--- src/rtl/uart_cmd_rx.sv ---
// UART byte receiver (8N1, or 8E1 when UART_PARITY_CHECK_EN is defined) feeding
// command bytes to the echo canceller; good bytes strobe rs232_flag, bad frames rx_err.
module uart_cmd_rx #(
  parameter int CLK_FREQ  = 50_000_000,
  parameter int BAUD_RATE = 115200
) (
  input  logic       clk,
  input  logic       rst,
  input  logic       uart_rxd,
  output logic [8:0] rs232_data,
  output logic       rs232_flag,
  output logic       rx_err,
  output logic       rx_busy
);

  localparam int BIT_CNT_MAX = CLK_FREQ / BAUD_RATE;
  localparam int HALF        = BIT_CNT_MAX / 2;
  localparam int CNT_W       = (BIT_CNT_MAX > 1) ? $clog2(BIT_CNT_MAX) : 1;
  localparam logic [CNT_W-1:0] CNT_LAST = CNT_W'(BIT_CNT_MAX - 1);
  localparam logic [CNT_W-1:0] CNT_MID  = CNT_W'(HALF - 1);

  typedef enum logic [2:0] {
    IDLE,
    START,
    DATA,
`ifdef UART_PARITY_CHECK_EN
    PARITY,
`endif
    STOP,
    WAIT_HIGH
  } state_t;

  state_t           state_reg, state_next;
  logic             rxd_meta, rxd_s, rxd_d;
  logic [CNT_W-1:0] cnt_reg;
  logic [2:0]       bit_idx_reg;
  logic [7:0]       shift_reg;
  logic             fall, tick_mid, tick_bit, stop_ok;
`ifdef UART_PARITY_CHECK_EN
  logic             par_err_reg;
`endif

  // Line synchroniser plus one delay stage for start-edge detection
  always_ff @(posedge clk or posedge rst) begin
    if (rst) begin
      rxd_meta <= 1'b1;
      rxd_s    <= 1'b1;
      rxd_d    <= 1'b1;
    end else begin
      rxd_meta <= uart_rxd;
      rxd_s    <= rxd_meta;
      rxd_d    <= rxd_s;
    end
  end

  assign fall     = rxd_d & ~rxd_s;
  assign tick_mid = (cnt_reg == CNT_MID);
  assign tick_bit = (cnt_reg == CNT_LAST);
`ifdef UART_PARITY_CHECK_EN
  assign stop_ok  = rxd_s & ~par_err_reg;
`else
  assign stop_ok  = rxd_s;
`endif

  always_ff @(posedge clk or posedge rst) begin
    if (rst) state_reg <= IDLE;
    else     state_reg <= state_next;
  end

  always_comb begin
    state_next = state_reg;
    case (state_reg)
      IDLE:      if (fall) state_next = START;
      START:     if (tick_mid) state_next = rxd_s ? IDLE : DATA;
      DATA: begin
        if (tick_bit && bit_idx_reg == 3'd7) begin
`ifdef UART_PARITY_CHECK_EN
          state_next = PARITY;
`else
          state_next = STOP;
`endif
        end
      end
`ifdef UART_PARITY_CHECK_EN
      PARITY:    if (tick_bit) state_next = STOP;
`endif
      STOP:      if (tick_bit) state_next = stop_ok ? IDLE : WAIT_HIGH;
      WAIT_HIGH: if (rxd_s) state_next = IDLE;
      default:   state_next = IDLE;
    endcase
  end

  // Datapath: baud counter, shift register and registered outputs
  always_ff @(posedge clk or posedge rst) begin
    if (rst) begin
      cnt_reg     <= '0;
      bit_idx_reg <= 3'd0;
      shift_reg   <= 8'h00;
      rs232_data  <= 9'h000;
      rs232_flag  <= 1'b0;
      rx_err      <= 1'b0;
      rx_busy     <= 1'b0;
`ifdef UART_PARITY_CHECK_EN
      par_err_reg <= 1'b0;
`endif
    end else begin
      rs232_flag <= 1'b0;
      rx_err     <= 1'b0;
      rx_busy    <= (state_next != IDLE);

      // Every state change restarts the bit timing from zero
      if (state_next != state_reg || state_reg == IDLE || state_reg == WAIT_HIGH)
        cnt_reg <= '0;
      else if (tick_bit)
        cnt_reg <= '0;
      else
        cnt_reg <= cnt_reg + 1'b1;

      if (state_reg == START) begin
        bit_idx_reg <= 3'd0;
`ifdef UART_PARITY_CHECK_EN
        par_err_reg <= 1'b0;
`endif
      end

      if (state_reg == DATA && tick_bit) begin
        shift_reg   <= {rxd_s, shift_reg[7:1]};
        bit_idx_reg <= bit_idx_reg + 3'd1;
      end

`ifdef UART_PARITY_CHECK_EN
      if (state_reg == PARITY && tick_bit)
        par_err_reg <= (^shift_reg) ^ rxd_s;
`endif

      if (state_reg == STOP && tick_bit) begin
        rs232_data <= {~stop_ok, shift_reg};
        rs232_flag <= stop_ok;
        rx_err     <= ~stop_ok;
      end
    end
  end

endmodule
--- config.mk ---
export PLATFORM = ihp-sg13g2
export DESIGN_NAME = uart_cmd_rx
export DESIGN_NICKNAME = d
export VERILOG_FILES = /design/src/rtl/uart_cmd_rx.sv
export SDC_FILE = /design/constraint.sdc
export NUM_CORES = 1
export LEC_CHECK = 0
export ABC_AREA = 1
export BUFFER_PORTS_ARGS = -buffer_cell sg13g2_buf_2
export CORE_MARGIN = 25
export CORE_UTILIZATION = 62
export CTS_CLUSTER_DIAMETER = 30
export DETAILED_ROUTE_END_ITERATION = 16
export PLACE_DENSITY_LB_ADDON = 0.15
export REMOVE_ABC_BUFFERS = 1
export SETUP_SLACK_MARGIN = 0.4
export SLEW_MARGIN = 30
export SYNTH_ARGS = -nofsm -noshare
export SYNTH_HDL_FRONTEND = slang
export SYNTH_SLANG_ARGS = --single-unit
--- constraint.sdc ---
create_clock -name clk -period 2.5 [get_ports clk]
set_input_delay 0.5 -clock clk [delete_from_list [all_inputs] [get_ports clk]]
set_output_delay 0.5 -clock clk [all_outputs]
set_load 0.005 [all_outputs]
After elaboration in Yosys (flattened, before gate mapping)
Cells that the tools add are included. Widths: inputs -> output; s select.

Flip-flop bits (word level): 38. Logic and storage cells: 45.

Add/subtract/negate cells: 2. Equal/unequal tests: 8. Muxes and demuxes: 14. Bitwise operators: 2. Reduce and logical (&&, ||, !) cells: 8.

Operator list (count): $mux 3 (8); $mux 9 (2); $pmux 3 s5 (1); $add 9x1->9 const B (1); $eq 9x8->1 const B (1); $eq 9x9->1 const B (1); $eq 3x2->1 const B (2); $eq 3x3->1 const B (2); $add 3x1->3 const B (1); $eq 3x1->1 const B (1); $logic_and 1x1->1 (3); $logic_not 3->1 (1); $ne 3x3->1 (1); $reduce_bool 3->1 (1); $logic_or 1x1->1 (2); $mux 1 (2); $mux 2 (1); $reduce_bool 2->1 (1); $and 1x1->1 (1); $not 1->1 (1).

Logic depth before layout (Yosys ltp)
Gate-level depths: netlist (run 1).

Depth in word-level cells: 8. Gate-level depth with buffers: 11. Mapped depth without buffers: 11.

Worst setup path before layout (run 1)
No wires, ideal clock.

Kind: flip-flop to flip-flop. From: reg cnt_reg[7]. To: reg shift_reg[1]. Arrival: 0.963 ns. Data required time: 2.372 ns. Path slack: 1.409 ns. Stages on the path, launching flop included: 9. Cell sequence: dfrbpq_1 nand2_2 nor2_2 nand3_1 nor2_1 buf_2 buf_2 nand2_1 o21ai_1.

Cells in the longest elaborated chain, start to end: 2.

RTL lines: start, declared (RTL line 35) `logic [CNT_W-1:0] cnt_reg;`; start signal, assigned (RTL line 117) `cnt_reg <= cnt_reg + 1'b1;`; $eq 9x9->1 (RTL line 58) `assign tick_bit = (cnt_reg == CNT_LAST);`; $logic_and 1x1->1 (RTL line 126) `if (state_reg == DATA && tick_bit) begin`; end signal, assigned (RTL line 127) `shift_reg <= {rxd_s, shift_reg[7:1]};`; end, declared (RTL line 37) `logic [7:0] shift_reg;`.

Every way passes these cells. A chain may end at the register's enable or synchronous reset.

Worst setup path in the final report (run 1)
From: reg cnt_reg[7]. To: reg cnt_reg[4].

Cells in the longest elaborated chain, start to end: 8.

RTL lines: $eq 9x9->1 (RTL line 58); $logic_and 1x1->1 (RTL line 76) `if (tick_bit && bit_idx_reg == 3'd7) begin`; $mux 3 (RTL line 76); $pmux 3 s5 (RTL line 72) `case (state_reg)`; $ne 3x3->1 (RTL line 112) `if (state_next != state_reg || state_reg == IDLE || state_reg == WAIT_HIGH)`; $logic_or 1x1->1 (2 in series) (RTL line 112); $mux 9 * (RTL line 112).

Mark *: on every way between the ends. The rest lies on a longest branch, timed or not.

==> flow_metrics.tcl, run 1 <==
set metrics [dict create \
    antenna_cells 0 \
    grt_pass1_vias 1256 \
    relSlewSlack_pct 87.9 \
    cts_resized 0 \
    num_vias 1214 \
    synth_warnings 1 \
    avgRoutedWirePerCell_um 20.7 \
    nWellTaps 0 \
    dpl.hpwl_um 3290 \
    critPathMaxFanout 7 \
    grt_pass1_wl_um 7190 \
    cts_root_buf "buf_4" \
    initialDrtViolationCount 168 \
    antenna_found_initial 0 \
    firstDrtPassIters 4 \
    dpl-instance-area_um2 3220 \
    grt_max_degree 9 \
    synthCells 178 \
    synth.distinct_cells 24 \
    gp_congestion 0.488 \
    cts_made_buffers 9 \
    cp-end-kind "flip-flop" \
    syn-cell-area_um2 3050 \
    layout_common_cells "dfrbpq_1 (38), nor2_1 (27), nand2_1 (23)" \
    synth_ff_type "dfrbpq_1" \
    dieWidth_um 120 \
    fin_crit_sh_pct 58.6 \
    final.setup.tns_ps 0 \
    die_area_um2 14400 \
    rsz0062_at_grt "no" \
    core-area_um2 4740 \
    initial_utilization_pct 64.4 \
    critPathLaunchType "flip-flop" \
    nFillCells 215 \
    power.leakage_nw 104 \
    final_max_slew_viol_count 0 \
    clk_pin_slew_ps 40 \
    cp.arrival_ps 1560 \
    dieHeight_um 120 \
    grt-ovfl-total 0 \
    yosysTopAreaCellShare_pct 61.0 \
    final_common_cell "dfrbpq_1" \
    maxCapViolCount 0 \
    postCtsSetupBuffers 0 \
    period_needed_ps 1460 \
    grt_usage_pct 4.55 \
    rows 18 \
    critPathKind "reg2reg" \
    tightest_slew_ps 303 \
    drc 0 \
    avgSynthCellArea_um2 17.1 \
    insertion_delay_ps 220 \
    finalClockSkew_ps 5.58 \
    ant_nets 0 \
    seq_area_frac_synth_pct 61.0 \
    cts_buffer_depth 2 \
    routed_wl_um 4300 \
    dp_slack_ps 1030 \
    clock-sinks 38 \
    setup_ws_ps 1040 \
    status "complete, no violations" \
    vias_per_cell 5.84 \
    cts_tree "built" \
    io_pins 15 \
    final_util_pct 71.0 \
    area_delta_synth_final_pct 10.1 \
    worstHoldPathType "reg2reg" \
    hold_violations 0 \
    layout.nets 211 \
    synth_largest_area_cell "dfrbpq_1" \
    total_power_mw 1.23 \
    required_ps 2600 \
    final_area_um2 3360 \
    yosys_register_bits 38 \
    p_per_area_nw_per_um2 366 \
    setup_viol 0 \
    drive_gt1_share_pct 16.3 \
    fmax_mhz 683 \
    portBuffers 14 \
    yosys-top-cells-area "dfrbpq_1 (61%), nor2_1 (6.4%), nand2_1 (5.5%)" \
    vdd_drop_max_v 0.00267 \
    drv_fanout 0 \
    postCtsHoldBufs 0 \
    cts-htree-levels 3 \
]
## per-stage QoR
stage | std cells | hold slack (ps)
floorplan | 175 | 184
detailed placement | 197 | 184
global route | 208 | 204
global placement | 197 | 190
finish | 208 | 196
CTS | 208 | 199
## layout make-up
cell class,instances,area [um2],area share (%)
clock inverters,2,10.9,0.324
multi-input cells,115,1040,30.9
repair buffers,22,192,5.72
clock buffers,9,131,3.89
flip-flops and latches,38,1860,55.4
inverters,22,127,3.78
## cell families after synthesis
| kind of cell | share of synthesized area (%) |
|---|---|
| simple gates | 23.5 |
| flops | 61.0 |
| buf+inv | 4.99 |
| compound gates | 6.48 |
| xor+xnor | 2.85 |
| mux | 1.19 |
## per-layer routing
layer   share of wire (%)  routed length [um]  vias to the layer above  track usage (%)
Metal1                  -                   -                      649                -
Metal4                3.1                 133                        0                0
Metal5                  0                   0                        -                0
Metal3                 45                1940                       29             7.27
Metal2                 52                2240                      536             11.4
## worst max-delay path, stage by stage, from the launching register on
cell and delay (ps):
dfrbpq_1 230, nand2_2 60, nor2_2 50, nand3_1 220, nor2_1 320, nand2_1 120, nand3_1 80, nand2_1 70
nand3_1 120, nor2b_1 60
## cell usage after synthesis, types with 4 or more instances
cell,number
inv_1,20
o21ai_1,8
a21oi_1,11
nand3_1,7
nor2b_1,8
nor3_1,7
nand2_2,4
dfrbpq_1,38
nor2_1,27
nand2_1,23
## path summary, 6_finish.rpt
| path | from | to | slack, ps | cells after the start |
|---|---|---|---|---|
| worst max-delay path | cnt_reg[7] | cnt_reg[4] | 1040 | 9 |
| worst min-delay path | rxd_meta | rxd_s | 200 | 0 |
| worst max register to register | cnt_reg[7] | cnt_reg[4] | 1040 | 9 |
| worst min register to register | rxd_meta | rxd_s | 200 | 0 |
| max in group asynchronous | rst | bit_idx_reg[1] | 1280 | 5 |
| min in group asynchronous | rst | rx_busy | 610 | 2 |
## power breakdown
| group | switching (mW) | internal (mW) |
|---|---|---|
| clock | 0.129 | 0.134 |
| combinational | 0.0491 | 0.0393 |
| sequential | 0.0179 | 0.860 |
No activity file was read; power rests on OpenSTA's default activity.
==> inputs of run 2 (changes only) <==
--- a/config.mk
+++ b/config.mk
@@ -8,7 +8,7 @@
 export ABC_AREA = 1
 export BUFFER_PORTS_ARGS = -buffer_cell sg13g2_buf_2
 export CORE_MARGIN = 25
-export CORE_UTILIZATION = 62
+export CORE_UTILIZATION = 57
 export CTS_CLUSTER_DIAMETER = 30
 export DETAILED_ROUTE_END_ITERATION = 16
 export PLACE_DENSITY_LB_ADDON = 0.15
==> constraint.sdc (replaced) <==
create_clock -name clk -period 1.4 [get_ports clk]
set_input_delay 0.28 -clock clk [delete_from_list [all_inputs] [get_ports clk]]
set_output_delay 0.28 -clock clk [all_outputs]
set_load 0.005 [all_outputs]
==> run 2 against run 1 <==
Count of clock-buffer cells in the layout did not move; total power increased by 88%; combinational power rose to 2.9 times the previous value; register-to-register slack got worse by 850 ps; cell count up 19%; clock power grew 83%; sequential power up 80%; critical path depth is 3 higher.
==> flow_metrics.tcl, run 2 (synthesized netlist as in run 1, its figures left out) <==
set metrics [dict create \
    dieWidth_um 123 \
    final_area_um2 3870 \
    place_inst 203 \
    cts_buffer_depth 2 \
    dp_slack_ps 112 \
    final_max_slew_viol_count 0 \
    clock-sinks 38 \
    multi_input_area_um2 1110 \
    regArea_um2 1880 \
    die_area_um2 15200 \
    insertion_delay_ps 220 \
    vdd_drop_max_v 0.0135 \
    dpl-instance-area_um2 3260 \
    hp-start "uart_rxd" \
    worstHoldPathType "in2reg" \
    total_power_mw 2.32 \
    reg2reg_depth 12 \
    reg2reg_to "cnt_reg[5]" \
    rrSetupSlack_ps 190 \
    cp-end-kind "flip-flop" \
    timing.rr.start "state_reg[1]" \
    final.setup.tns_ps 0 \
    layout_common_cells "buf_1 (35), nor2_1 (27), dfrbpq_1 (27)" \
    nFillCells 196 \
    relSlewSlack_pct 91.0 \
    critPathMaxFanout 5 \
    fin_cells 248 \
    cts-htree-levels 3 \
    critPathLaunchType "flip-flop" \
    critPathMaxStageDelay_ps 200 \
    critPathLaunch "state_reg[1]" \
    grt_max_degree 9 \
    power.leakage_nw 93.3 \
    cp.arrival_ps 1320 \
    clk_pin_slew_ps 40 \
    period_needed_ps 1210 \
    firstDrtPassIters 4 \
    postCtsHoldBufs 0 \
    tightest_slew_ps 226 \
    status "complete, no violations" \
    final_common_cell "buf_1" \
    cts_made_buffers 9 \
    dieHeight_um 123 \
    portBuffers 14 \
    core-area_um2 4930 \
    io_pins 15 \
    num_vias 1394 \
    timing.hold.ws_ps 169 \
    hold_violations 0 \
    initial_utilization_pct 61.9 \
    gp_congestion 0.482 \
    routed_wl_um 5300 \
    rows 18 \
    grt_usage_pct 4.91 \
    initialDrtViolationCount 96 \
    vias_per_cell 5.62 \
    crit_top_cell "nand3_1" \
    nWellTaps 0 \
    grt-ovfl-total 0 \
    final_util_pct 78.4 \
    crit_path_cell_trace "inv_4 > nand3_1 > nor2_1 > nand3_1 > buf_1 > buf_1 > nand2_1 > nor2_1 > nor2b_2 > nand3_1 > buf_4 > nor2b_1" \
    required_ps 1510 \
    setup_viol 0 \
    crit_slowest_cell "dfrbpq_2" \
    layout.nets 251 \
    cts_root_buf "buf_4" \
    antenna_found_initial 0 \
    cts_tree "built" \
    area_delta_synth_final_pct 26.7 \
    setup_ws_ps 189 \
    drive_gt1_share_pct 30.2 \
    whs_path_depth 2 \
    drc 0 \
    fin_crit_sh_pct 86.5 \
    fmax_mhz 826 \
    avgRoutedWirePerCell_um 21.4 \
    critPathKind "reg2reg" \
    drv_fanout 0 \
    min_to "rxd_meta" \
    ant_nets 0 \
    maxCapViolCount 0 \
    finalClockSkew_ps 5.54 \
    grt_pass1_wl_um 8550 \
    rsz0062_at_grt "yes" \
    p_per_area_nw_per_um2 599 \
    dpl.hpwl_um 3330 \
    antenna_cells 0 \
    grt_pass1_vias 1438 \
]
==> run 2: cell types whose count changed in the layout (fill, tap and decap cells not counted), sizes merged <==
cell,previous run,this run
buf,31,71
==> run 2: worst max-delay path, delay by kind of cell, from the launching register on <==
family / cells / cell delay, ps
buf+inv: 4 / 290
flops: 1 / 200
simple gates: 8 / 630
==> run 2: layout make-up <==
cell class	instances	share of cell area [%]
Inverter	22	3.57
Sequential cell	38	48.7
Clock inverter	2	0.282
Clock buffer	9	3.38
Multi-Input combinational cell	115	28.6
Timing Repair Buffer	62	15.5
==> run 2: what timing repair did <==
action	in CTS	in global routing
resized for setup	31	12
endpoints found under the setup margin	32	33
setup buffers	25	9
pin swaps	9	4
==> run 2: report_power, final <==
group / internal (mW) / total (mW) / switching (mW)
logic: 0.128 / 0.255 / 0.127
registers: 1.54 / 1.58 / 0.0362
clock network: 0.240 / 0.481 / 0.241
total: 1.91 / 2.32 / 0.405
==> run 2: how the worst max path moves through the flow <==
| stage | cells after the start | end | slack [ps] |
|---|---|---|---|
| 6_report | 12 | cnt_reg[5] | 190 |
| 3_5_place_dp | 9 | cnt_reg[5] | 110 |
| 4_1_cts | 11 | cnt_reg[5] | 270 |
| 5_1_grt | 12 | cnt_reg[5] | 90 |
| 2_1_floorplan | 9 | cnt_reg[1] | -80 |
| 3_3_place_gp | 8 | cnt_reg[5] | 170 |
==> run 2: metal layers <==
metal | global-route usage [%] | wire length, um
Metal5 | 0 | 0
Metal4 | 0.208 | 234
Metal3 | 7.62 | 2170
Metal2 | 12.4 | 2900
==> inputs of run 3 (changes only) <==
--- a/config.mk
+++ b/config.mk
@@ -5,12 +5,11 @@
 export SDC_FILE = /design/constraint.sdc
 export NUM_CORES = 1
 export LEC_CHECK = 0
-export ABC_AREA = 1
-export BUFFER_PORTS_ARGS = -buffer_cell sg13g2_buf_2
 export CORE_MARGIN = 25
-export CORE_UTILIZATION = 57
+export CORE_UTILIZATION = 60
 export CTS_CLUSTER_DIAMETER = 30
 export DETAILED_ROUTE_END_ITERATION = 16
+export DONT_BUFFER_PORTS = 1
 export PLACE_DENSITY_LB_ADDON = 0.15
 export REMOVE_ABC_BUFFERS = 1
 export SETUP_SLACK_MARGIN = 0.4
==> run 3 against run 2 <==
Count of clock-buffer cells in the layout is the same; die area shrank 2.1%; critical path depth shrank 5; register-to-register slack gained 70 ps; clock power shrank 1%; synthesized cell count shrank 16%; sequential share of layout area grew 0.65 points; critical path type unchanged; critical endpoint is now bit_idx_reg[2]; largest power group unchanged.
==> flow_metrics.tcl, run 3 <==
set metrics [dict create \
    status "complete, no violations" \
    seqPwrFrac_pct 68.4 \
    metal2_length_um 2960 \
    num_vias 1393 \
    grt-ovfl-total 0 \
    tightest_slew_ps 279 \
    synth_warnings 1 \
    critPathMaxFanout 4 \
    area_delta_synth_final_pct 23.0 \
    final_util_pct 78.9 \
    yosysMostFrequentCell "dfrbpq_1" \
    antenna_found_initial 0 \
    crit_path_cell_trace "nand2b_1 > nor4_2 > buf_2 > buf_1 > buf_1 > nand3_1 > o21ai_1" \
    antenna_cells 0 \
    yosys_register_bits 38 \
    avgSynthCellArea_um2 20.7 \
    io_pins 15 \
    hold_violations 0 \
    cts_root_buf "buf_4" \
    yosysTopAreaCellShare_pct 60.1 \
    swShare_pct 17.8 \
    fin_crit_sh_pct 81.3 \
    maxCapViolCount 0 \
    cp-end-kind "flip-flop" \
    switchingPower_mw 0.414 \
    p_per_area_nw_per_um2 611 \
    p_comb_share_pct 11.2 \
    core-area_um2 4830 \
    final_common_cell "buf_1" \
    rsz0062_at_grt "yes" \
    yosys-top-cells-count "dfrbpq_1 (38), mux2_1 (15), nand2_1 (14), nor3_1 (11), nor2_1 (10)" \
    initialDrtViolationCount 188 \
    hp-start "uart_rxd" \
    firstDrtPassIters 4 \
    required_ps 1490 \
    drive_gt1_share_pct 32.4 \
    grt_max_degree 9 \
    cts_tree "built" \
    critPathMaxStageDelay_ps 200 \
    ant_nets 0 \
    nWellTaps 0 \
    final.setup.tns_ps 0 \
    rrSetupSlack_ps 260 \
    reg2reg_to "bit_idx_reg[2]" \
    finalClockSkew_ps 7.19 \
    dieWidth_um 122 \
    reg2reg_depth 7 \
    gp_congestion 0.463 \
    cts_buffer_depth 2 \
    grt_usage_pct 5.57 \
    grt_pass1_vias 1399 \
    clock-sinks 38 \
    dpl.hpwl_um 3390 \
    drc 0 \
    vias_per_cell 6.73 \
    cp.arrival_ps 1220 \
    crit_top_cell "buf_1" \
    worstHoldPathType "in2reg" \
    synth.distinct_cells 28 \
    insertion_delay_ps 220 \
    yosys-top-cells-area "dfrbpq_1 (60%), mux2_1 (8.8%), nand2_1 (3.3%)" \
    rows 18 \
    die_area_um2 14900 \
    initial_utilization_pct 64.1 \
    timing.hold.ws_ps 107 \
    postCtsHoldBufs 0 \
    period_needed_ps 1140 \
    portBuffers 0 \
    cts_made_buffers 9 \
    fmax_mhz 879 \
    clk_pin_slew_ps 40 \
    p_int_mw 1.91 \
    layout_common_cells "buf_1 (33), dfrbpq_1 (28), mux2_1 (15)" \
    synthCells 150 \
    synth_largest_area_cell "dfrbpq_1" \
    min_to "rxd_meta" \
    avgRoutedWirePerCell_um 28.3 \
    grt_pass1_wl_um 8890 \
    synth_ff_type "dfrbpq_1" \
    vdd_drop_max_v 0.00370 \
    final_max_slew_viol_count 0 \
    wl_metal3_um 2370 \
    layout.nets 210 \
    dr_wl_metal4_um 512 \
    crit_slowest_cell "dfrbpq_2" \
    p_clk_share_pct 20.4 \
    drv_fanout 0 \
    relSlewSlack_pct 88.9 \
    critPathKind "reg2reg" \
    routed_wl_um 5850 \
    critPathLaunchType "flip-flop" \
    cts-htree-levels 3 \
    setup_viol 0 \
    whs_path_depth 1 \
    power.leakage_nw 95.4 \
    timing.rr.start "state_reg[1]" \
    seq_area_frac_synth_pct 60.1 \
    syn-cell-area_um2 3100 \
    dieHeight_um 122 \
]
run 3: worst max path at each step:
stage                             from        endpoint
after floorplan             cnt_reg[0]         rx_busy
after global placement      cnt_reg[0]      cnt_reg[7]
after detailed placement    cnt_reg[0]   rs232_data[0]
after CTS                   cnt_reg[6]      cnt_reg[7]
after global routing      state_reg[2]         rx_busy
final                     state_reg[1]  bit_idx_reg[2]
run 3: what timing repair did:
item	4_1_cts	5_1_grt
setup endpoints to repair	33	34
gates resized for setup	37	14
pin swaps	23	7
setup buffers	34	5
hold endpoints to repair	0	0
run 3: layout make-up:
class / count / area (um2)
Sequential cell: 38 / 1880
Multi-Input combinational cell: 101 / 1290
Fill cell: 162 / 1020
Timing Repair Buffer: 50 / 459
Clock buffer: 9 / 131
Inverter: 7 / 39.9
Clock inverter: 2 / 10.9
run 3: per-stage QoR:
stage | instances | cell area [um2] | power (mW) | setup slack, ps
after floorplan | 146 | 3050 | 1.70 | 232
after global placement | 157 | 3130 | 1.74 | 201
after detailed placement | 157 | 3130 | 1.75 | 160
after CTS | 202 | 3710 | 2.30 | 306
after global routing | 207 | 3810 | 2.41 | 206
final | 207 | 3810 | 2.33 | 262
run 3: power by group through the flow:
stage	registers, mW	logic, mW	clock network, mW
floorplan	1.60	0.106	0
global placement	1.61	0.135	0
detailed placement	1.61	0.141	0
CTS	1.59	0.220	0.486
global route	1.60	0.287	0.524
finish	1.59	0.261	0.475
run 3: kinds of logic after synthesis:
group | share of synthesized area [%]
simple gates | 19.6
compound gates | 4.92
xor+xnor | 3.75
flops | 60.1
mux | 8.78
buf+inv | 2.93
run 3: worst max-delay path: cells and delay by family (launching register included):
family / cells / cell delay (ps)
DFF: 1 / 200
buffers and inverters: 3 / 290
and+or+nand+nor: 3 / 410
AOI/OAI and AO/OA: 1 / 120
run 3: layer usage:
layer   vias to the layer above  track usage, %  share of wire (%)
Metal5                        -               0               0.22
Metal4                        3            1.03                8.8
Metal3                       67            7.81                 40
Metal2                      659            14.4                 51
Metal1                      664               -                  -
